==> src/rtl/key_repeat_pkg.sv <==
// Shared definitions for the key auto-repeat block.
//   ch_state_e        : per-channel FSM state
//   BTN_*             : channel index of each game button
//   DEFAULT_*_CYC     : default initial-delay and repeat-period in clk cycles
//   max_u()           : larger of two unsigned ints (used for counter sizing)
package key_repeat_pkg;

    typedef enum logic [1:0] {
        StIdle,
        StDelay,
        StRepeat,
        StWaitRel
    } ch_state_e;

    localparam int unsigned BTN_LEFT  = 0;
    localparam int unsigned BTN_RIGHT = 1;
    localparam int unsigned BTN_ROT   = 2;
    localparam int unsigned BTN_DOWN  = 3;

    localparam int unsigned DEFAULT_DELAY_CYC = 25_000_000;
    localparam int unsigned DEFAULT_RATE_CYC  = 8_000_000;

    function automatic int unsigned max_u(input int unsigned a, input int unsigned b);
        return (a > b) ? a : b;
    endfunction

endpackage

==> src/rtl/key_repeat_ch.sv <==
// One auto-repeat channel: turns a held button level into move strobes.
// A press gives an immediate strobe; if REPEAT is set, a second strobe
// follows DELAY_CYC cycles later and then one every RATE_CYC cycles.
//   clk   : system clock
//   rst   : synchronous active-high reset
//   en    : game-active qualifier; low forces the channel idle
//   btn   : debounced button level, synchronous to clk
//   pulse : registered single-cycle move strobe
//   held  : registered, high while the channel is not idle
module key_repeat_ch
    import key_repeat_pkg::*;
#(
    parameter int unsigned DELAY_CYC = DEFAULT_DELAY_CYC,
    parameter int unsigned RATE_CYC  = DEFAULT_RATE_CYC,
    parameter bit          REPEAT    = 1'b1
) (
    input  logic clk,
    input  logic rst,
    input  logic en,
    input  logic btn,
    output logic pulse,
    output logic held
);

    localparam int unsigned CNT_W = $clog2(max_u(DELAY_CYC, RATE_CYC));
    localparam logic [CNT_W-1:0] DELAY_LAST = CNT_W'(DELAY_CYC - 1);
    localparam logic [CNT_W-1:0] RATE_LAST  = CNT_W'(RATE_CYC - 1);

    ch_state_e        state_q;
    logic [CNT_W-1:0] cnt_q;
    logic             pulse_q;
    logic             held_q;

    always_ff @(posedge clk) begin
        if (rst || !en) begin
            state_q <= StIdle;
            cnt_q   <= '0;
            pulse_q <= 1'b0;
            held_q  <= 1'b0;
        end else if (state_q != StIdle && !btn) begin
            // Release wins over a coinciding terminal count: no strobe.
            state_q <= StIdle;
            cnt_q   <= '0;
            pulse_q <= 1'b0;
            held_q  <= 1'b0;
        end else begin
            pulse_q <= 1'b0;
            unique case (state_q)
                StIdle: begin
                    if (btn) begin
                        pulse_q <= 1'b1;
                        cnt_q   <= '0;
                        held_q  <= 1'b1;
                        state_q <= REPEAT ? StDelay : StWaitRel;
                    end else begin
                        held_q  <= 1'b0;
                    end
                end
                StDelay: begin
                    if (cnt_q == DELAY_LAST) begin
                        pulse_q <= 1'b1;
                        cnt_q   <= '0;
                        state_q <= StRepeat;
                    end else begin
                        cnt_q   <= cnt_q + CNT_W'(1);
                    end
                end
                StRepeat: begin
                    if (cnt_q == RATE_LAST) begin
                        pulse_q <= 1'b1;
                        cnt_q   <= '0;
                    end else begin
                        cnt_q   <= cnt_q + CNT_W'(1);
                    end
                end
                StWaitRel: begin
                    cnt_q <= '0;
                end
                default: begin
                    state_q <= StIdle;
                    cnt_q   <= '0;
                    held_q  <= 1'b0;
                end
            endcase
        end
    end

    assign pulse = pulse_q;
    assign held  = held_q;

endmodule

==> src/rtl/key_repeat.sv <==
// Key auto-repeat for N_BTN independent button channels.
//   clk   : system clock
//   rst   : synchronous active-high reset
//   en    : game-active qualifier
//   btn   : [N_BTN] debounced button levels
//   pulse : [N_BTN] single-cycle move-request strobes
//   held  : [N_BTN] high while the channel is not idle
module key_repeat
    import key_repeat_pkg::*;
#(
    parameter int unsigned      N_BTN       = 4,
    parameter int unsigned      DELAY_CYC   = DEFAULT_DELAY_CYC,
    parameter int unsigned      RATE_CYC    = DEFAULT_RATE_CYC,
    parameter logic [N_BTN-1:0] REPEAT_MASK = N_BTN'(4'b1011)
) (
    input  logic             clk,
    input  logic             rst,
    input  logic             en,
    input  logic [N_BTN-1:0] btn,
    output logic [N_BTN-1:0] pulse,
    output logic [N_BTN-1:0] held
);

    for (genvar i = 0; i < N_BTN; i++) begin : g_ch
        key_repeat_ch #(
            .DELAY_CYC (DELAY_CYC),
            .RATE_CYC  (RATE_CYC),
            .REPEAT    (REPEAT_MASK[i])
        ) u_ch (
            .clk   (clk),
            .rst   (rst),
            .en    (en),
            .btn   (btn[i]),
            .pulse (pulse[i]),
            .held  (held[i])
        );
    end

endmodule

==> config.mk <==
export PLATFORM = asap7
export DESIGN_NAME = key_repeat
export DESIGN_NICKNAME = d
export VERILOG_FILES = /design/src/rtl/key_repeat_pkg.sv /design/src/rtl/key_repeat_ch.sv /design/src/rtl/key_repeat.sv
export SDC_FILE = /design/constraint.sdc
export NUM_CORES = 1
export LEC_CHECK = 0
export BUFFER_PORTS_ARGS = -buffer_cell BUFx2_ASAP7_75t_R
export CAP_MARGIN = 5
export CORE_MARGIN = 1
export CORE_UTILIZATION = 50
export CORNER = BC
export CTS_BUF_LIST = BUFx4_ASAP7_75t_R BUFx8_ASAP7_75t_R
export DETAILED_ROUTE_END_ITERATION = 7
export GPL_TIMING_DRIVEN = 0
export PLACE_DENSITY = 0.8
export SETUP_SLACK_MARGIN = 15.0
export SYNTH_ARGS = -nofsm -noshare
export SYNTH_HDL_FRONTEND = slang
export SYNTH_SLANG_ARGS = --single-unit
==> constraint.sdc <==
# times in ps, capacitances in fF
create_clock -name clk -period 560 [get_ports clk]
set_clock_uncertainty 5 [all_clocks]
set_input_delay 84 -clock clk [delete_from_list [all_inputs] [get_ports clk]]
set_output_delay 84 -clock clk [all_outputs]
set_load 1 [all_outputs]
==> results of run 1 <==
per-layer routing:
metal	vias to the layer above	share of wire [%]
M5	0	1.6
M1	2400	-
M2	3231	39
M6	0	0
M3	297	52
M7	-	0
M4	24	7.7
how the worst min path moves through the flow:
stage                                    to  slack [ps]  depth (start not counted)
finish              g_ch[3].u_ch.state_q[0]          37                          2
global route        g_ch[3].u_ch.state_q[0]          34                          2
CTS                 g_ch[3].u_ch.state_q[0]          36                          2
detailed placement    g_ch[0].u_ch.cnt_q[3]          40                          2
global placement      g_ch[2].u_ch.cnt_q[2]          40                          2
floorplan             g_ch[2].u_ch.cnt_q[2]          39                          2
area by class of cell:
type                            count  share of cell area [%]
Multi-Input combinational cell    456                    50.5
Sequential cell                   116                    35.8
Clock buffer                       22                    3.69
Tap cell                           96                    2.96
Inverter                           63                    2.91
Buffer                             28                    2.36
Timing Repair Buffer               14                    1.08
Clock inverter                     10                   0.740
where the power goes:
group	total [mW]	switching, mW	internal, mW
sequential	0.317	0.00145	0.315
combinational	0.0332	0.0187	0.0145
clock	0.292	0.126	0.166
logic make-up (layout without fill, tap and decap cells):
kind of cell,count (synthesis),after routing
flops,116,116
buf+inv,91,137
compound gates,102,102
simple gates,316,316
xor+xnor,38,38
flip-flops by register name, indices dropped and copies added (netlist names):
| name | flops |
|---|---|
| g_ch.u_ch.cnt_q | 100 |
| g_ch.u_ch.state_q | 8 |
| g_ch.u_ch.held | 4 |
| g_ch.u_ch.pulse | 4 |
cells in the final DEF (no fill, tap or decap), types with 2 or more instances in the layout:
master / n
OA21x2: 15
DFFHQNx1: 116
XNOR2x2: 14
NAND3x1: 3
NOR2x1: 26
BUFx4: 5
NOR3x1: 8
AO32x1: 4
OR5x1: 15
AND5x1: 5
AND4x1: 23
BUFx8: 17
INVx1: 63
BUFx3: 2
BUFx2: 37
NAND2x1: 42
OA31x2: 2
OR2x2: 23
AOI21x1: 4
OR3x1: 46
INVx3: 2
AND3x1: 58
INVx4: 3
AOI211x1: 4
AO21x1: 20
BUFx4f: 2
AND2x2: 36
OA211x2: 22
INVx2: 5
OR4x1: 30
XOR2x2: 23
OAI21x1: 27
metrics by stage:
step	hold WS (ps)	total power, mW	setup slack [ps]	instance area [sq um]
final	37.4	0.642	293	94.5
after global routing	34.4	0.656	288	94.5
after CTS	35.6	0.644	295	94.5
after detailed placement	40.4	0.359	265	90.4
after global placement	39.9	0.359	267	90.4
after floorplan	38.5	0.353	303	86.5
critical path, delay by kind of cell (launching register included):
kind | cells | cell delay (ps)
and+or+nand+nor | 4 | 150
DFF | 1 | 46
AOI/OAI and AO/OA | 2 | 34
buffers and inverters | 1 | 20
==> flow_summary.html, run 1 <==
<table>
<tr><th>Metric</th><th>Value</th></tr>
<tr><th colspan="2">Layout</th></tr>
<tr><td>Fraction of layout cells with a size suffix above 1</td><td>29.8%</td></tr>
<tr><td>Footprint of the multi-input gates</td><td>47.7 sq um</td></tr>
<tr><td># nets final</td><td>703</td></tr>
<tr><td>Register cell area after layout</td><td>33.8 sq um</td></tr>
<tr><td>Diodes inserted</td><td>0</td></tr>
<tr><td>Total of fill cells in the finished design</td><td>805</td></tr>
<tr><td>Post-Layout Cell Count</td><td>805</td></tr>
<tr><td>Area added between synthesis and finish</td><td>9.25%</td></tr>
<tr><td>Finished Core Util</td><td>55.6%</td></tr>
<tr><th colspan="2">Die</th></tr>
<tr><td>Effective utilization at floorplan</td><td>50.9%</td></tr>
<tr><td>Height of the chip</td><td>15.2 microns</td></tr>
<tr><td>Core footprint</td><td>170 sq um</td></tr>
<tr><td>I/O pin total</td><td>15</td></tr>
<tr><td>Die Outline Area</td><td>230 sq um</td></tr>
<tr><td>Number of rows in the core area</td><td>48</td></tr>
<tr><td>Chip width</td><td>15.2 microns</td></tr>
<tr><th colspan="2">Critical path</th></tr>
<tr><td>Depth of the worst register-to-register path</td><td>7</td></tr>
<tr><td>Worst setup path end</td><td>g_ch[3].u_ch.cnt_q[18]</td></tr>
<tr><td>Cell breakdown of the critical path</td><td>OR4x2 &gt; OR4x1 &gt; OR4x1 &gt; BUFx6f &gt; OR3x1 &gt; OAI22x1 &gt; OA211x2</td></tr>
<tr><td>WS Path Type</td><td>flip-flop to flip-flop</td></tr>
<tr><td>Arrival time at the worst endpoint</td><td>310 ps</td></tr>
<tr><td>Setup slack of the worst register-to-register path</td><td>293 ps</td></tr>
<tr><td>Largest fanout on the critical path</td><td>10</td></tr>
<tr><td>Critical path's slowest cell</td><td>DFFHQNx1</td></tr>
<tr><td>Startpoint kind of the worst setup timing path</td><td>flip-flop</td></tr>
<tr><td>R2r startpoint</td><td>g_ch[3].u_ch.cnt_q[2]</td></tr>
<tr><td>Most common cell type on the critical path</td><td>OR4x1</td></tr>
<tr><td>WP data required</td><td>602 ps</td></tr>
<tr><td>Element type at the critical path end</td><td>flip-flop</td></tr>
<tr><td>Delay of the slowest cell on the worst path</td><td>46 ps</td></tr>
<tr><td>End of the worst register-to-register path</td><td>g_ch[3].u_ch.cnt_q[18]</td></tr>
<tr><td>Timing startpoint of the critical path</td><td>g_ch[3].u_ch.cnt_q[2]</td></tr>
<tr><th colspan="2">Global routing</th></tr>
<tr><td>First-pass GRT wire length</td><td>2.47 mm</td></tr>
<tr><td>Global routing usage on M4</td><td>2.42%</td></tr>
<tr><td>Global-route usage over all layers</td><td>8.02%</td></tr>
<tr><td>Vias in the first global route</td><td>5504</td></tr>
<tr><td>Busiest layer in global routing</td><td>M2</td></tr>
<tr><td>Global Route M3 Usage</td><td>16.3%</td></tr>
<tr><td>Maximum number of pins on one net before global-route repair</td><td>17</td></tr>
<tr><td>Overflow after GRT</td><td>0</td></tr>
<tr><td>M2 track demand over resource in global routing</td><td>18.3%</td></tr>
<tr><th colspan="2">Route</th></tr>
<tr><td>Average via count per standard cell</td><td>7.39</td></tr>
<tr><td>Drt first-iter violations</td><td>118</td></tr>
<tr><td>Detailed-routed wire length on M4</td><td>112 microns</td></tr>
<tr><td>WL per Instance</td><td>1.82 microns</td></tr>
<tr><td>Post-DRT Antenna Nets</td><td>0</td></tr>
<tr><td>M2 wire length</td><td>572 microns</td></tr>
<tr><td>Routed vias</td><td>5952</td></tr>
<tr><td>Routed WL</td><td>1.46 mm</td></tr>
<tr><td>Pre-Repair DR Iteration Count</td><td>3</td></tr>
<tr><td>Remaining routing DRC violations</td><td>0</td></tr>
<tr><td>M3 Routed Length</td><td>755 microns</td></tr>
<tr><th colspan="2">Placement</th></tr>
<tr><td>Weighted congestion at the end of routability-driven global placement</td><td>0.541</td></tr>
<tr><td>Port buffer count</td><td>14</td></tr>
<tr><td>Half-perimeter wire length after placement</td><td>1.07 mm</td></tr>
<tr><td>Cell Count Post-Placement</td><td>773</td></tr>
<tr><th colspan="2">Logic synthesis</th></tr>
<tr><td>Compound-Gate Fraction of Synth Area</td><td>13.6%</td></tr>
<tr><td>Proportion of register bits with asynchronous set or reset after synthesis</td><td>0%</td></tr>
<tr><td>Yosys warnings</td><td>1</td></tr>
<tr><td>Dominant synthesized flop cell</td><td>DFFHQNx1</td></tr>
<tr><td>Unique masters post-synth</td><td>34</td></tr>
<tr><td>Cell Area, Synth</td><td>86.5 sq um</td></tr>
<tr><td>Fraction of the mapped netlist area in adder cells</td><td>0%</td></tr>
<tr><td>Library cell occupying the most area in the post-synthesis netlist</td><td>DFFHQNx1</td></tr>
<tr><td>Most instantiated library cell after synthesis</td><td>DFFHQNx1</td></tr>
<tr><td>FF+latch count, synth</td><td>116</td></tr>
<tr><td>Most area-consuming cells after synthesis</td><td>DFFHQNx1, AND3x1, OR3x1, XOR2x2, NAND2x1</td></tr>
<tr><td>Area fraction in and, or, nand and nor cells after synthesis</td><td>34.5%</td></tr>
<tr><td>Gate Count Post-Synth</td><td>663</td></tr>
<tr><td>Syn_area_per_cell</td><td>0.131 sq um</td></tr>
<tr><td>Most frequent cells after synthesis</td><td>DFFHQNx1, INVx1, AND3x1, OR3x1, NAND2x1</td></tr>
<tr><td>Sequential fraction of the synthesis area</td><td>39.1%</td></tr>
<tr><td>Number of nets in the synthesized netlist</td><td>670</td></tr>
<tr><td>Share of Yosys cell area claimed by the top area cell type</td><td>39.1%</td></tr>
<tr><td>Xor and xnor fraction of the mapped netlist area</td><td>7.06%</td></tr>
<tr><td>Main combinational cell family by area after synthesis</td><td>simple AND/OR/NAND/NOR gates</td></tr>
<tr><th colspan="2">STA</th></tr>
<tr><td>Clock period minus worst slack</td><td>267 ps</td></tr>
<tr><td>Headroom to the max-slew limit</td><td>79.3%</td></tr>
<tr><td>Maximum clock frequency</td><td>3.74 GHz</td></tr>
<tr><td>Unrepaired setup endpoints after global routing</td><td>no</td></tr>
<tr><td>Setup Viol. Count Final</td><td>0</td></tr>
<tr><td>Slew of the pin with the lowest slew margin</td><td>66.3 ps</td></tr>
<tr><td>Max Transition Viols Final</td><td>0</td></tr>
<tr><td>Final period utilization</td><td>47.7%</td></tr>
<tr><td>Final-layout setup total negative slack</td><td>0 ps</td></tr>
<tr><td>Count of endpoints failing hold in the final timing report</td><td>0</td></tr>
<tr><th colspan="2">Clock network</th></tr>
<tr><td>CTS buffer count</td><td>17</td></tr>
<tr><td>Root buffer cell</td><td>BUFx4</td></tr>
<tr><td>Source-to-sink clock delay at the later pin of the worst-skew pair</td><td>59 ps</td></tr>
<tr><td>Total setup buffers inserted after CTS</td><td>0</td></tr>
<tr><td>H-tree levels</td><td>4</td></tr>
<tr><td>Post-CTS sizing</td><td>0</td></tr>
<tr><td>Clk slew on worst S/H paths</td><td>12 ps</td></tr>
<tr><td>Clock tree buffer depth</td><td>2</td></tr>
<tr><td>CTS tree</td><td>done</td></tr>
<tr><td>Total of hold buffers inserted after clock tree synthesis</td><td>0</td></tr>
<tr><td>CTS sink count</td><td>116</td></tr>
<tr><th colspan="2">Power</th></tr>
<tr><td>Largest vdd supply drop</td><td>2.38 mV</td></tr>
<tr><td>Total power divided by cell area</td><td>6790 mW/mm^2</td></tr>
<tr><td>Lkg Pwr</td><td>58.6 nW</td></tr>
<tr><th colspan="2">Worst hold path</th></tr>
<tr><td>Worst Min Path Start</td><td>btn[3]</td></tr>
<tr><td>Class of the tightest hold or removal check</td><td>input port to flip-flop</td></tr>
<tr><th colspan="2">Run status</th></tr>
<tr><td>Run status</td><td>complete, no violations</td></tr>
<tr><th colspan="2">Flow run</th></tr>
<tr><td>Max capacitance violation total</td><td>0</td></tr>
</table>
No activity file was read; power rests on OpenSTA's default activity.
==> run 2, diff against run 1 <==
Settings changed: ABC_AREA from default to 1.
Clock period 560 ps to 260 ps, I/O delays scaled along.
==> run 2 against run 1 <==
Compared with the run above:
- hold slack got worse by 31 ps
- core utilization decreased by 0.76 points
- cell area increased by 24%
- synthesized cell count increased by 37%
- non-clock buffer count decreased by 4
- via count increased by 15%
- sequential share of layout area decreased by 7.0 points
- final cell count increased by 32%
- area after synthesis increased by 26%
- power increased by 120%
- largest cell class unchanged
==> flow_summary.html, run 2 <==
<table>
<tr><th>Metric</th><th>Value</th></tr>
<tr><th colspan="2">Run status</th></tr>
<tr><td>Run status</td><td>complete, no violations</td></tr>
<tr><th colspan="2">STA</th></tr>
<tr><td>Worst hold margin</td><td>6.79 ps</td></tr>
<tr><td>Final period utilization</td><td>87.5%</td></tr>
<tr><td>Clock period minus worst slack</td><td>228 ps</td></tr>
<tr><td>Unrepaired setup endpoints after global routing</td><td>no</td></tr>
<tr><td>Slew of the pin with the lowest slew margin</td><td>48.6 ps</td></tr>
<tr><td>Maximum clock frequency</td><td>4.39 GHz</td></tr>
<tr><td>Final-layout setup total negative slack</td><td>0 ps</td></tr>
<tr><td>Setup Viol. Count Final</td><td>0</td></tr>
<tr><td>Count of endpoints failing hold in the final timing report</td><td>0</td></tr>
<tr><td>Max Transition Viols Final</td><td>0</td></tr>
<tr><td>Smallest setup slack after layout</td><td>32.5 ps</td></tr>
<tr><td>Headroom to the max-slew limit</td><td>84.8%</td></tr>
<tr><th colspan="2">Global routing</th></tr>
<tr><td>Vias in the first global route</td><td>6445</td></tr>
<tr><td>First-pass GRT wire length</td><td>2.84 mm</td></tr>
<tr><td>Overflow after GRT</td><td>0</td></tr>
<tr><td>Global-route usage over all layers</td><td>7.53%</td></tr>
<tr><td>Maximum number of pins on one net before global-route repair</td><td>17</td></tr>
<tr><th colspan="2">Placement</th></tr>
<tr><td>Placed cell area</td><td>113 sq um</td></tr>
<tr><td>Post-Place Worst Slack</td><td>31.8 ps</td></tr>
<tr><td>Cell Count Post-Placement</td><td>1029</td></tr>
<tr><td>Port buffer count</td><td>14</td></tr>
<tr><td>Half-perimeter wire length after placement</td><td>1.25 mm</td></tr>
<tr><td>Weighted congestion at the end of routability-driven global placement</td><td>0.579</td></tr>
<tr><th colspan="2">Critical path</th></tr>
<tr><td>Setup slack of the worst register-to-register path</td><td>32 ps</td></tr>
<tr><td>Cell breakdown of the critical path</td><td>NOR2x2 &gt; NAND2x2 &gt; NOR2x2 &gt; INVx4 &gt; NOR3x1 &gt; OAI21x1 &gt; OAI21x1 &gt; BUFx6f &gt; BUFx12f &gt; NOR2x2</td></tr>
<tr><td>Most common cell type on the critical path</td><td>NOR2x2</td></tr>
<tr><td>Arrival time at the worst endpoint</td><td>272 ps</td></tr>
<tr><td>Critical path's slowest cell</td><td>DFFHQNx1</td></tr>
<tr><td>Largest fanout on the critical path</td><td>10</td></tr>
<tr><td>Element type at the critical path end</td><td>flip-flop</td></tr>
<tr><td>Top delay family on crit path</td><td>simple AND/OR/NAND/NOR gates</td></tr>
<tr><td>Startpoint kind of the worst setup timing path</td><td>flip-flop</td></tr>
<tr><td>Delay of the slowest cell on the worst path</td><td>48 ps</td></tr>
<tr><td>WP data required</td><td>304 ps</td></tr>
<tr><td>WS Path Type</td><td>flip-flop to flip-flop</td></tr>
<tr><td>Worst Path Buf+Inv</td><td>3</td></tr>
<tr><th colspan="2">Power</th></tr>
<tr><td>Lkg Pwr</td><td>71.3 nW</td></tr>
<tr><td>Total power divided by cell area</td><td>12100 mW/mm^2</td></tr>
<tr><td>Pwr Total</td><td>1.42 mW</td></tr>
<tr><td>Largest vdd supply drop</td><td>4.16 mV</td></tr>
<tr><th colspan="2">Die</th></tr>
<tr><td>Effective utilization at floorplan</td><td>50.8%</td></tr>
<tr><td>Number of rows in the core area</td><td>54</td></tr>
<tr><td>Core footprint</td><td>214 sq um</td></tr>
<tr><td>I/O pin total</td><td>15</td></tr>
<tr><td>Height of the chip</td><td>16.8 microns</td></tr>
<tr><td>Chip width</td><td>16.8 microns</td></tr>
<tr><td>Die Outline Area</td><td>281 sq um</td></tr>
<tr><th colspan="2">Route</th></tr>
<tr><td>WL per Instance</td><td>1.55 microns</td></tr>
<tr><td>Post-DRT Antenna Nets</td><td>0</td></tr>
<tr><td>Uppermost routed layer</td><td>M5</td></tr>
<tr><td>Routed vias</td><td>6869</td></tr>
<tr><td>Routed WL</td><td>1.65 mm</td></tr>
<tr><td>Remaining routing DRC violations</td><td>0</td></tr>
<tr><td>Pre-Repair DR Iteration Count</td><td>4</td></tr>
<tr><td>M3 Routed Length</td><td>808 microns</td></tr>
<tr><td>M2 wire length</td><td>738 microns</td></tr>
<tr><td>Detailed-routed wire length on M4</td><td>86 microns</td></tr>
<tr><td>Average via count per standard cell</td><td>6.46</td></tr>
<tr><td>Drt first-iter violations</td><td>88</td></tr>
<tr><th colspan="2">Clock network</th></tr>
<tr><td>CTS buffer count</td><td>17</td></tr>
<tr><td>CTS tree</td><td>done</td></tr>
<tr><td>Root buffer cell</td><td>BUFx4</td></tr>
<tr><td>Clk slew on worst S/H paths</td><td>12 ps</td></tr>
<tr><td>H-tree levels</td><td>4</td></tr>
<tr><td>Source-to-sink clock delay at the later pin of the worst-skew pair</td><td>59 ps</td></tr>
<tr><td>Clock tree buffer depth</td><td>2</td></tr>
<tr><td>CTS sink count</td><td>116</td></tr>
<tr><th colspan="2">Logic synthesis</th></tr>
<tr><td>Syn_area_per_cell</td><td>0.120 sq um</td></tr>
<tr><td>Number of nets in the synthesized netlist</td><td>914</td></tr>
<tr><td>Share of Yosys cell area claimed by the top area cell type</td><td>31.1%</td></tr>
<tr><td>Cell Area, Synth</td><td>109 sq um</td></tr>
<tr><td>Proportion of register bits with asynchronous set or reset after synthesis</td><td>0%</td></tr>
<tr><td>Yosys warnings</td><td>1</td></tr>
<tr><td>Most instantiated library cell after synthesis</td><td>NOR2x1</td></tr>
<tr><td>Dominant synthesized flop cell</td><td>DFFHQNx1</td></tr>
<tr><td>Sequential fraction of the synthesis area</td><td>31.1%</td></tr>
<tr><td>FF+latch count, synth</td><td>116</td></tr>
<tr><td>Library cell occupying the most area in the post-synthesis netlist</td><td>DFFHQNx1</td></tr>
<tr><td>Gate Count Post-Synth</td><td>907</td></tr>
<tr><td>Most frequent cells after synthesis</td><td>NOR2x1, NAND2x1, INVx1, DFFHQNx1, AND3x1</td></tr>
<tr><td>Most area-consuming cells after synthesis</td><td>DFFHQNx1, NOR2x1, NAND2x1, XOR2x2, INVx1</td></tr>
<tr><td>Unique masters post-synth</td><td>31</td></tr>
<tr><th colspan="2">Layout</th></tr>
<tr><td>Flip-flop count of the largest register, all copies and words added</td><td>100</td></tr>
<tr><td>Total of fill cells in the finished design</td><td>1147</td></tr>
<tr><td>Biggest regs</td><td>g_ch.u_ch.cnt_q: 100 flops, g_ch.u_ch.state_q: 8 flops</td></tr>
<tr><td>Final design area excluding fillers</td><td>117 sq um</td></tr>
<tr><td>Diodes inserted</td><td>0</td></tr>
<tr><td># nets final</td><td>950</td></tr>
<tr><td>Largest register by flop count</td><td>g_ch.u_ch.cnt_q</td></tr>
<tr><td>Leading cell types in the layout, fill and taps excluded</td><td>NOR2x1, NAND2x1, INVx1</td></tr>
<tr><td>Fraction of layout cells with a size suffix above 1</td><td>23.3%</td></tr>
<tr><td>Area added between synthesis and finish</td><td>7.83%</td></tr>
<tr><td>Finished Core Util</td><td>54.8%</td></tr>
<tr><td>Post-Layout Cell Count</td><td>1064</td></tr>
<tr><td>Most common cell after layout, fill and taps aside</td><td>NOR2x1</td></tr>
<tr><th colspan="2">Flow run</th></tr>
<tr><td>Max capacitance violation total</td><td>0</td></tr>
<tr><th colspan="2">Worst hold path</th></tr>
<tr><td>Class of the tightest hold or removal check</td><td>input port to flip-flop</td></tr>
</table>
[run 2: cell count changes after synthesis, sizes merged, moves of 21 or more]
cell / previous run / this run
NOR2: 26 / 190
NAND2: 42 / 133
INV: 63 / 128
OR3: 46 / 3
NAND3: 3 / 27
AOI21: 4 / 25
[run 2: path summary, 6_finish.rpt]
kind,startpoint,to,cells past startpoint
max reg2reg,g_ch[3].u_ch.cnt_q[0],g_ch[3].u_ch.cnt_q[22],10
min,btn[2],g_ch[2].u_ch.state_q[0],4
max,g_ch[3].u_ch.cnt_q[0],g_ch[3].u_ch.cnt_q[22],10
min reg2reg,g_ch[1].u_ch.state_q[1],g_ch[1].u_ch.state_q[1],1
[run 2: cell type report]
type	instances	area [sq um]	share of cell area [%]
Multi-Input combinational cell	642	67.2	57.3
Clock inverter	13	1.04	0.882
Timing Repair Buffer	17	1.24	1.06
Inverter	128	5.70	4.86
Buffer	21	2.13	1.81
Clock buffer	19	3.11	2.64
Tap cell	108	3.15	2.68
Sequential cell	116	33.8	28.8
[run 2: cells by family (layout without fill, tap and decap cells)]
family / count (synthesis) / count (layout) / share of synthesized area, %
flops: 116 / 116 / 31.1
xor+xnor: 45 / 45 / 6.63
compound gates: 128 / 128 / 12.7
buf+inv: 149 / 198 / 7.19
simple gates: 469 / 469 / 42.4
[run 2: repair_timing]
item                                    4_1_cts  5_1_grt
setup buffers                                 0        0
hold buffers                                  2        1
endpoints found under the setup margin        0        0
resized for setup                             0        0
hold endpoints to repair                      2        1
[run 2: routing by layer]
| metal | global-route usage (%) | up-vias |
|---|---|---|
| M1 | - | 2925 |
| M2 | 18.3 | 3729 |
| M3 | 14.7 | 186 |
| M4 | 2.04 | 29 |
| M5 | 1.66 | 0 |
| M6 | 0 | 0 |
| M7 | 0 | - |
[run 2: worst register-to-register path: cells and delay by family, from the launching register on]
kind            cells  stage delay (ps)
simple gates        5               87
compound gates      2               25
flops               1               48
buf+inv             3               55
[run 2: report_power, final]
part	total, mW	leakage (nW)	internal [mW]	switching (mW)
sequential	0.685	19.1	0.680	0.00456
clock	0.629	3.40	0.332	0.297
combinational	0.102	48.8	0.0383	0.0634
total	1.42	71.3	1.05	0.365
==> run 3, diff against run 2 <==
Settings changed: ABC_AREA 1 to default, HOLD_SLACK_MARGIN from default to 5.0, RECOVER_POWER from default to 50.
==> run 3 against run 2 <==
Compared with the run above:
- core utilization grew 3.3 points
- register-to-register slack lost 20 ps
- largest power group unchanged
- clock power grew 5.4%
- power grew 0.29%
- setup slack lost 20 ps
- global-route usage grew 0.83 points
- count of clock-buffer cells in the layout grew 4
- sequential cell count is the same
- non-clock buffer count grew 50
- hold slack gained 2.6 ps
- largest cell class unchanged
==> flow_summary.html, run 3 (synthesized netlist as in run 1, its figures left out) <==
<table>
<tr><th>Metric</th><th>Value</th></tr>
<tr><th colspan="2">Run status</th></tr>
<tr><td>Run status</td><td>complete, no violations</td></tr>
<tr><th colspan="2">Clock network</th></tr>
<tr><td>CTS buffer count</td><td>17</td></tr>
<tr><td>CTS sink count</td><td>116</td></tr>
<tr><td>Source-to-sink clock delay at the later pin of the worst-skew pair</td><td>57 ps</td></tr>
<tr><td>Root buffer cell</td><td>BUFx4</td></tr>
<tr><td>H-tree levels</td><td>4</td></tr>
<tr><td>Clk slew on worst S/H paths</td><td>12 ps</td></tr>
<tr><td>Clock tree buffer depth</td><td>2</td></tr>
<tr><td>CTS tree</td><td>done</td></tr>
<tr><th colspan="2">Worst hold path</th></tr>
<tr><td>Worst Min Path Start</td><td>btn[0]</td></tr>
<tr><td>Class of the tightest hold or removal check</td><td>input port to flip-flop</td></tr>
<tr><td>Number of cells on the worst hold path</td><td>2</td></tr>
<tr><th colspan="2">Layout</th></tr>
<tr><td>Total of fill cells in the finished design</td><td>820</td></tr>
<tr><td>Leading cell types in the layout, fill and taps excluded</td><td>DFFHQNx1, INVx1, AND3x1</td></tr>
<tr><td>Fraction of layout cells with a size suffix above 1</td><td>35.0%</td></tr>
<tr><td>Area added between synthesis and finish</td><td>14.2%</td></tr>
<tr><td>Largest register by flop count</td><td>g_ch.u_ch.cnt_q</td></tr>
<tr><td># nets final</td><td>749</td></tr>
<tr><td>Most common cell after layout, fill and taps aside</td><td>DFFHQNx1</td></tr>
<tr><td>Flip-flop count of the largest register, all copies and words added</td><td>100</td></tr>
<tr><td>Diodes inserted</td><td>0</td></tr>
<tr><td>Biggest regs</td><td>g_ch.u_ch.cnt_q: 100 flops, g_ch.u_ch.state_q: 8 flops</td></tr>
<tr><td>Final design area excluding fillers</td><td>98.8 sq um</td></tr>
<tr><th colspan="2">Power</th></tr>
<tr><td>Total power divided by cell area</td><td>14400 mW/mm^2</td></tr>
<tr><td>Share of total power in the clock network</td><td>46.7%</td></tr>
<tr><td>Fraction of power spent switching nets</td><td>22.4%</td></tr>
<tr><td>Pwr Total</td><td>1.42 mW</td></tr>
<tr><td>Proportion of power drawn by flip-flops and latches</td><td>48.0%</td></tr>
<tr><td>Lkg Pwr</td><td>65.5 nW</td></tr>
<tr><td>Combinational cell fraction of total power</td><td>5.3%</td></tr>
<tr><td>Net switching component of the power</td><td>0.318 mW</td></tr>
<tr><td>Largest vdd supply drop</td><td>4.95 mV</td></tr>
<tr><td>Internal cell power</td><td>1.10 mW</td></tr>
<tr><th colspan="2">STA</th></tr>
<tr><td>Count of endpoints failing hold in the final timing report</td><td>0</td></tr>
<tr><td>Unrepaired setup endpoints after global routing</td><td>yes</td></tr>
<tr><td>Headroom to the max-slew limit</td><td>80.4%</td></tr>
<tr><td>Maximum clock frequency</td><td>4.04 GHz</td></tr>
<tr><td>Max Transition Viols Final</td><td>0</td></tr>
<tr><td>Clock period minus worst slack</td><td>248 ps</td></tr>
<tr><td>Slew of the pin with the lowest slew margin</td><td>62.6 ps</td></tr>
<tr><td>Setup Viol. Count Final</td><td>0</td></tr>
<tr><td>Final period utilization</td><td>95.2%</td></tr>
<tr><th colspan="2">Critical path</th></tr>
<tr><td>WP data required</td><td>310 ps</td></tr>
<tr><td>Startpoint kind of the worst setup timing path</td><td>flip-flop</td></tr>
<tr><td>Largest fanout on the critical path</td><td>11</td></tr>
<tr><td>R2r startpoint</td><td>g_ch[3].u_ch.cnt_q[14]</td></tr>
<tr><td>Depth of the worst register-to-register path</td><td>8</td></tr>
<tr><td>WS Path Type</td><td>flip-flop to flip-flop</td></tr>
<tr><td>Arrival time at the worst endpoint</td><td>297 ps</td></tr>
<tr><td>Element type at the critical path end</td><td>flip-flop</td></tr>
<tr><td>Timing startpoint of the critical path</td><td>g_ch[3].u_ch.cnt_q[14]</td></tr>
<tr><th colspan="2">Die</th></tr>
<tr><td>Core footprint</td><td>170 sq um</td></tr>
<tr><td>I/O pin total</td><td>15</td></tr>
<tr><td>Number of rows in the core area</td><td>48</td></tr>
<tr><td>Height of the chip</td><td>15.2 microns</td></tr>
<tr><td>Effective utilization at floorplan</td><td>50.9%</td></tr>
<tr><td>Die Outline Area</td><td>230 sq um</td></tr>
<tr><td>Chip width</td><td>15.2 microns</td></tr>
<tr><th colspan="2">Global routing</th></tr>
<tr><td>Maximum number of pins on one net before global-route repair</td><td>17</td></tr>
<tr><td>Overflow after GRT</td><td>0</td></tr>
<tr><td>Vias in the first global route</td><td>5837</td></tr>
<tr><td>First-pass GRT wire length</td><td>2.55 mm</td></tr>
<tr><td>Global-route usage over all layers</td><td>8.36%</td></tr>
<tr><th colspan="2">Placement</th></tr>
<tr><td>Port buffer count</td><td>14</td></tr>
<tr><td>Weighted congestion at the end of routability-driven global placement</td><td>0.554</td></tr>
<tr><td>Placed cell area</td><td>90.4 sq um</td></tr>
<tr><td>Half-perimeter wire length after placement</td><td>1.04 mm</td></tr>
<tr><th colspan="2">Route</th></tr>
<tr><td>Detailed-routed wire length on M4</td><td>101 microns</td></tr>
<tr><td>Routed vias</td><td>6117</td></tr>
<tr><td>Average via count per standard cell</td><td>7.19</td></tr>
<tr><td>M2 wire length</td><td>596 microns</td></tr>
<tr><td>Remaining routing DRC violations</td><td>0</td></tr>
<tr><td>Drt first-iter violations</td><td>164</td></tr>
<tr><td>M3 Routed Length</td><td>796 microns</td></tr>
<tr><td>Post-DRT Antenna Nets</td><td>0</td></tr>
<tr><td>WL per Instance</td><td>1.79 microns</td></tr>
<tr><td>Pre-Repair DR Iteration Count</td><td>4</td></tr>
<tr><td>Routed WL</td><td>1.52 mm</td></tr>
<tr><th colspan="2">Flow run</th></tr>
<tr><td>Max capacitance violation total</td><td>0</td></tr>
</table>
run 3: changes by cell type in the layout (fill, tap and decap cells not counted), sizes merged, moves of 16 or more:
cell	change
AND3	+16
BUF	+54
AOI21	-21
INV	-69
NOR2	-164
AO21	-16
NAND2	-91
OR3	+43
NAND3	-24
OR4	+19
run 3: metrics by stage:
step | utilization, % | hold WS, ps | TNS, ps | worst slack [ps] | instances
6_report | 58.1 | 9.38 | 0 | 12.4 | 851
5_1_grt | 58.1 | 6.14 | 0 | 7.93 | 851
4_1_cts | 57.8 | 5.13 | 0 | 15.9 | 843
3_5_place_dp | 53.2 | 40.4 | -3.75 | -2.34 | 773
3_3_place_gp | 53.2 | 39.7 | 0 | 0.0887 | 773
2_1_floorplan | - | 33.5 | 0 | 10.4 | 663
run 3: layout make-up:
cell class | count | area, sq um | share of cell area, %
plain buffers | 28 | 2.30 | 2.33
clock buffers | 23 | 3.81 | 3.85
well taps | 96 | 2.80 | 2.83
multi-input cells | 456 | 47.8 | 48.4
clock inverters | 9 | 0.627 | 0.634
inverters | 63 | 2.76 | 2.79
flip-flops and latches | 116 | 33.9 | 34.3
repair buffers | 60 | 4.87 | 4.93
run 3: layer usage:
layer  vias to the layer above  part of all wire, %  global-route usage [%]
M1                        2493                    -                       -
M2                        3339                   39                    18.0
M3                         253                   52                    17.7
M4                          32                  6.6                    2.64
M5                           0                  1.8                    2.10
M6                           0                    0                       0
M7                           -                    0                       0
run 3: path summary, 6_finish.rpt:
kind                                 end  slack [ps]
setup / recovery  g_ch[3].u_ch.cnt_q[20]          12
setup reg to reg  g_ch[3].u_ch.cnt_q[20]          12
hold reg to reg    g_ch[0].u_ch.cnt_q[3]          41
hold / removal        g_ch[0].u_ch.pulse           9
run 3: critical path: stages (launching register included):
cell and delay [ps]:
DFFHQNx1 40, OR4x1 31, OR5x1 33, OR4x2 33, AO21x1 19, OA21x2 18, BUFx2 23, BUFx2 24
AND2x2 17
run 3: what timing repair did:
action	CTS	global route
endpoints found under the setup margin	41	17
setup buffers	34	6
hold buffers	4	1
resized for setup	8	3
hold endpoints to repair	4	1
pin swaps	10	4
gates cloned	0	1
run 3: power groups by stage:
stage / logic (mW) / clock network, mW / registers [mW]
after floorplan: 0.0579 / 0 / 0.702
after global routing: 0.0781 / 0.691 / 0.681
after CTS: 0.0741 / 0.667 / 0.682
final: 0.0749 / 0.663 / 0.681
after detailed placement: 0.0709 / 0 / 0.703
after global placement: 0.0703 / 0 / 0.703
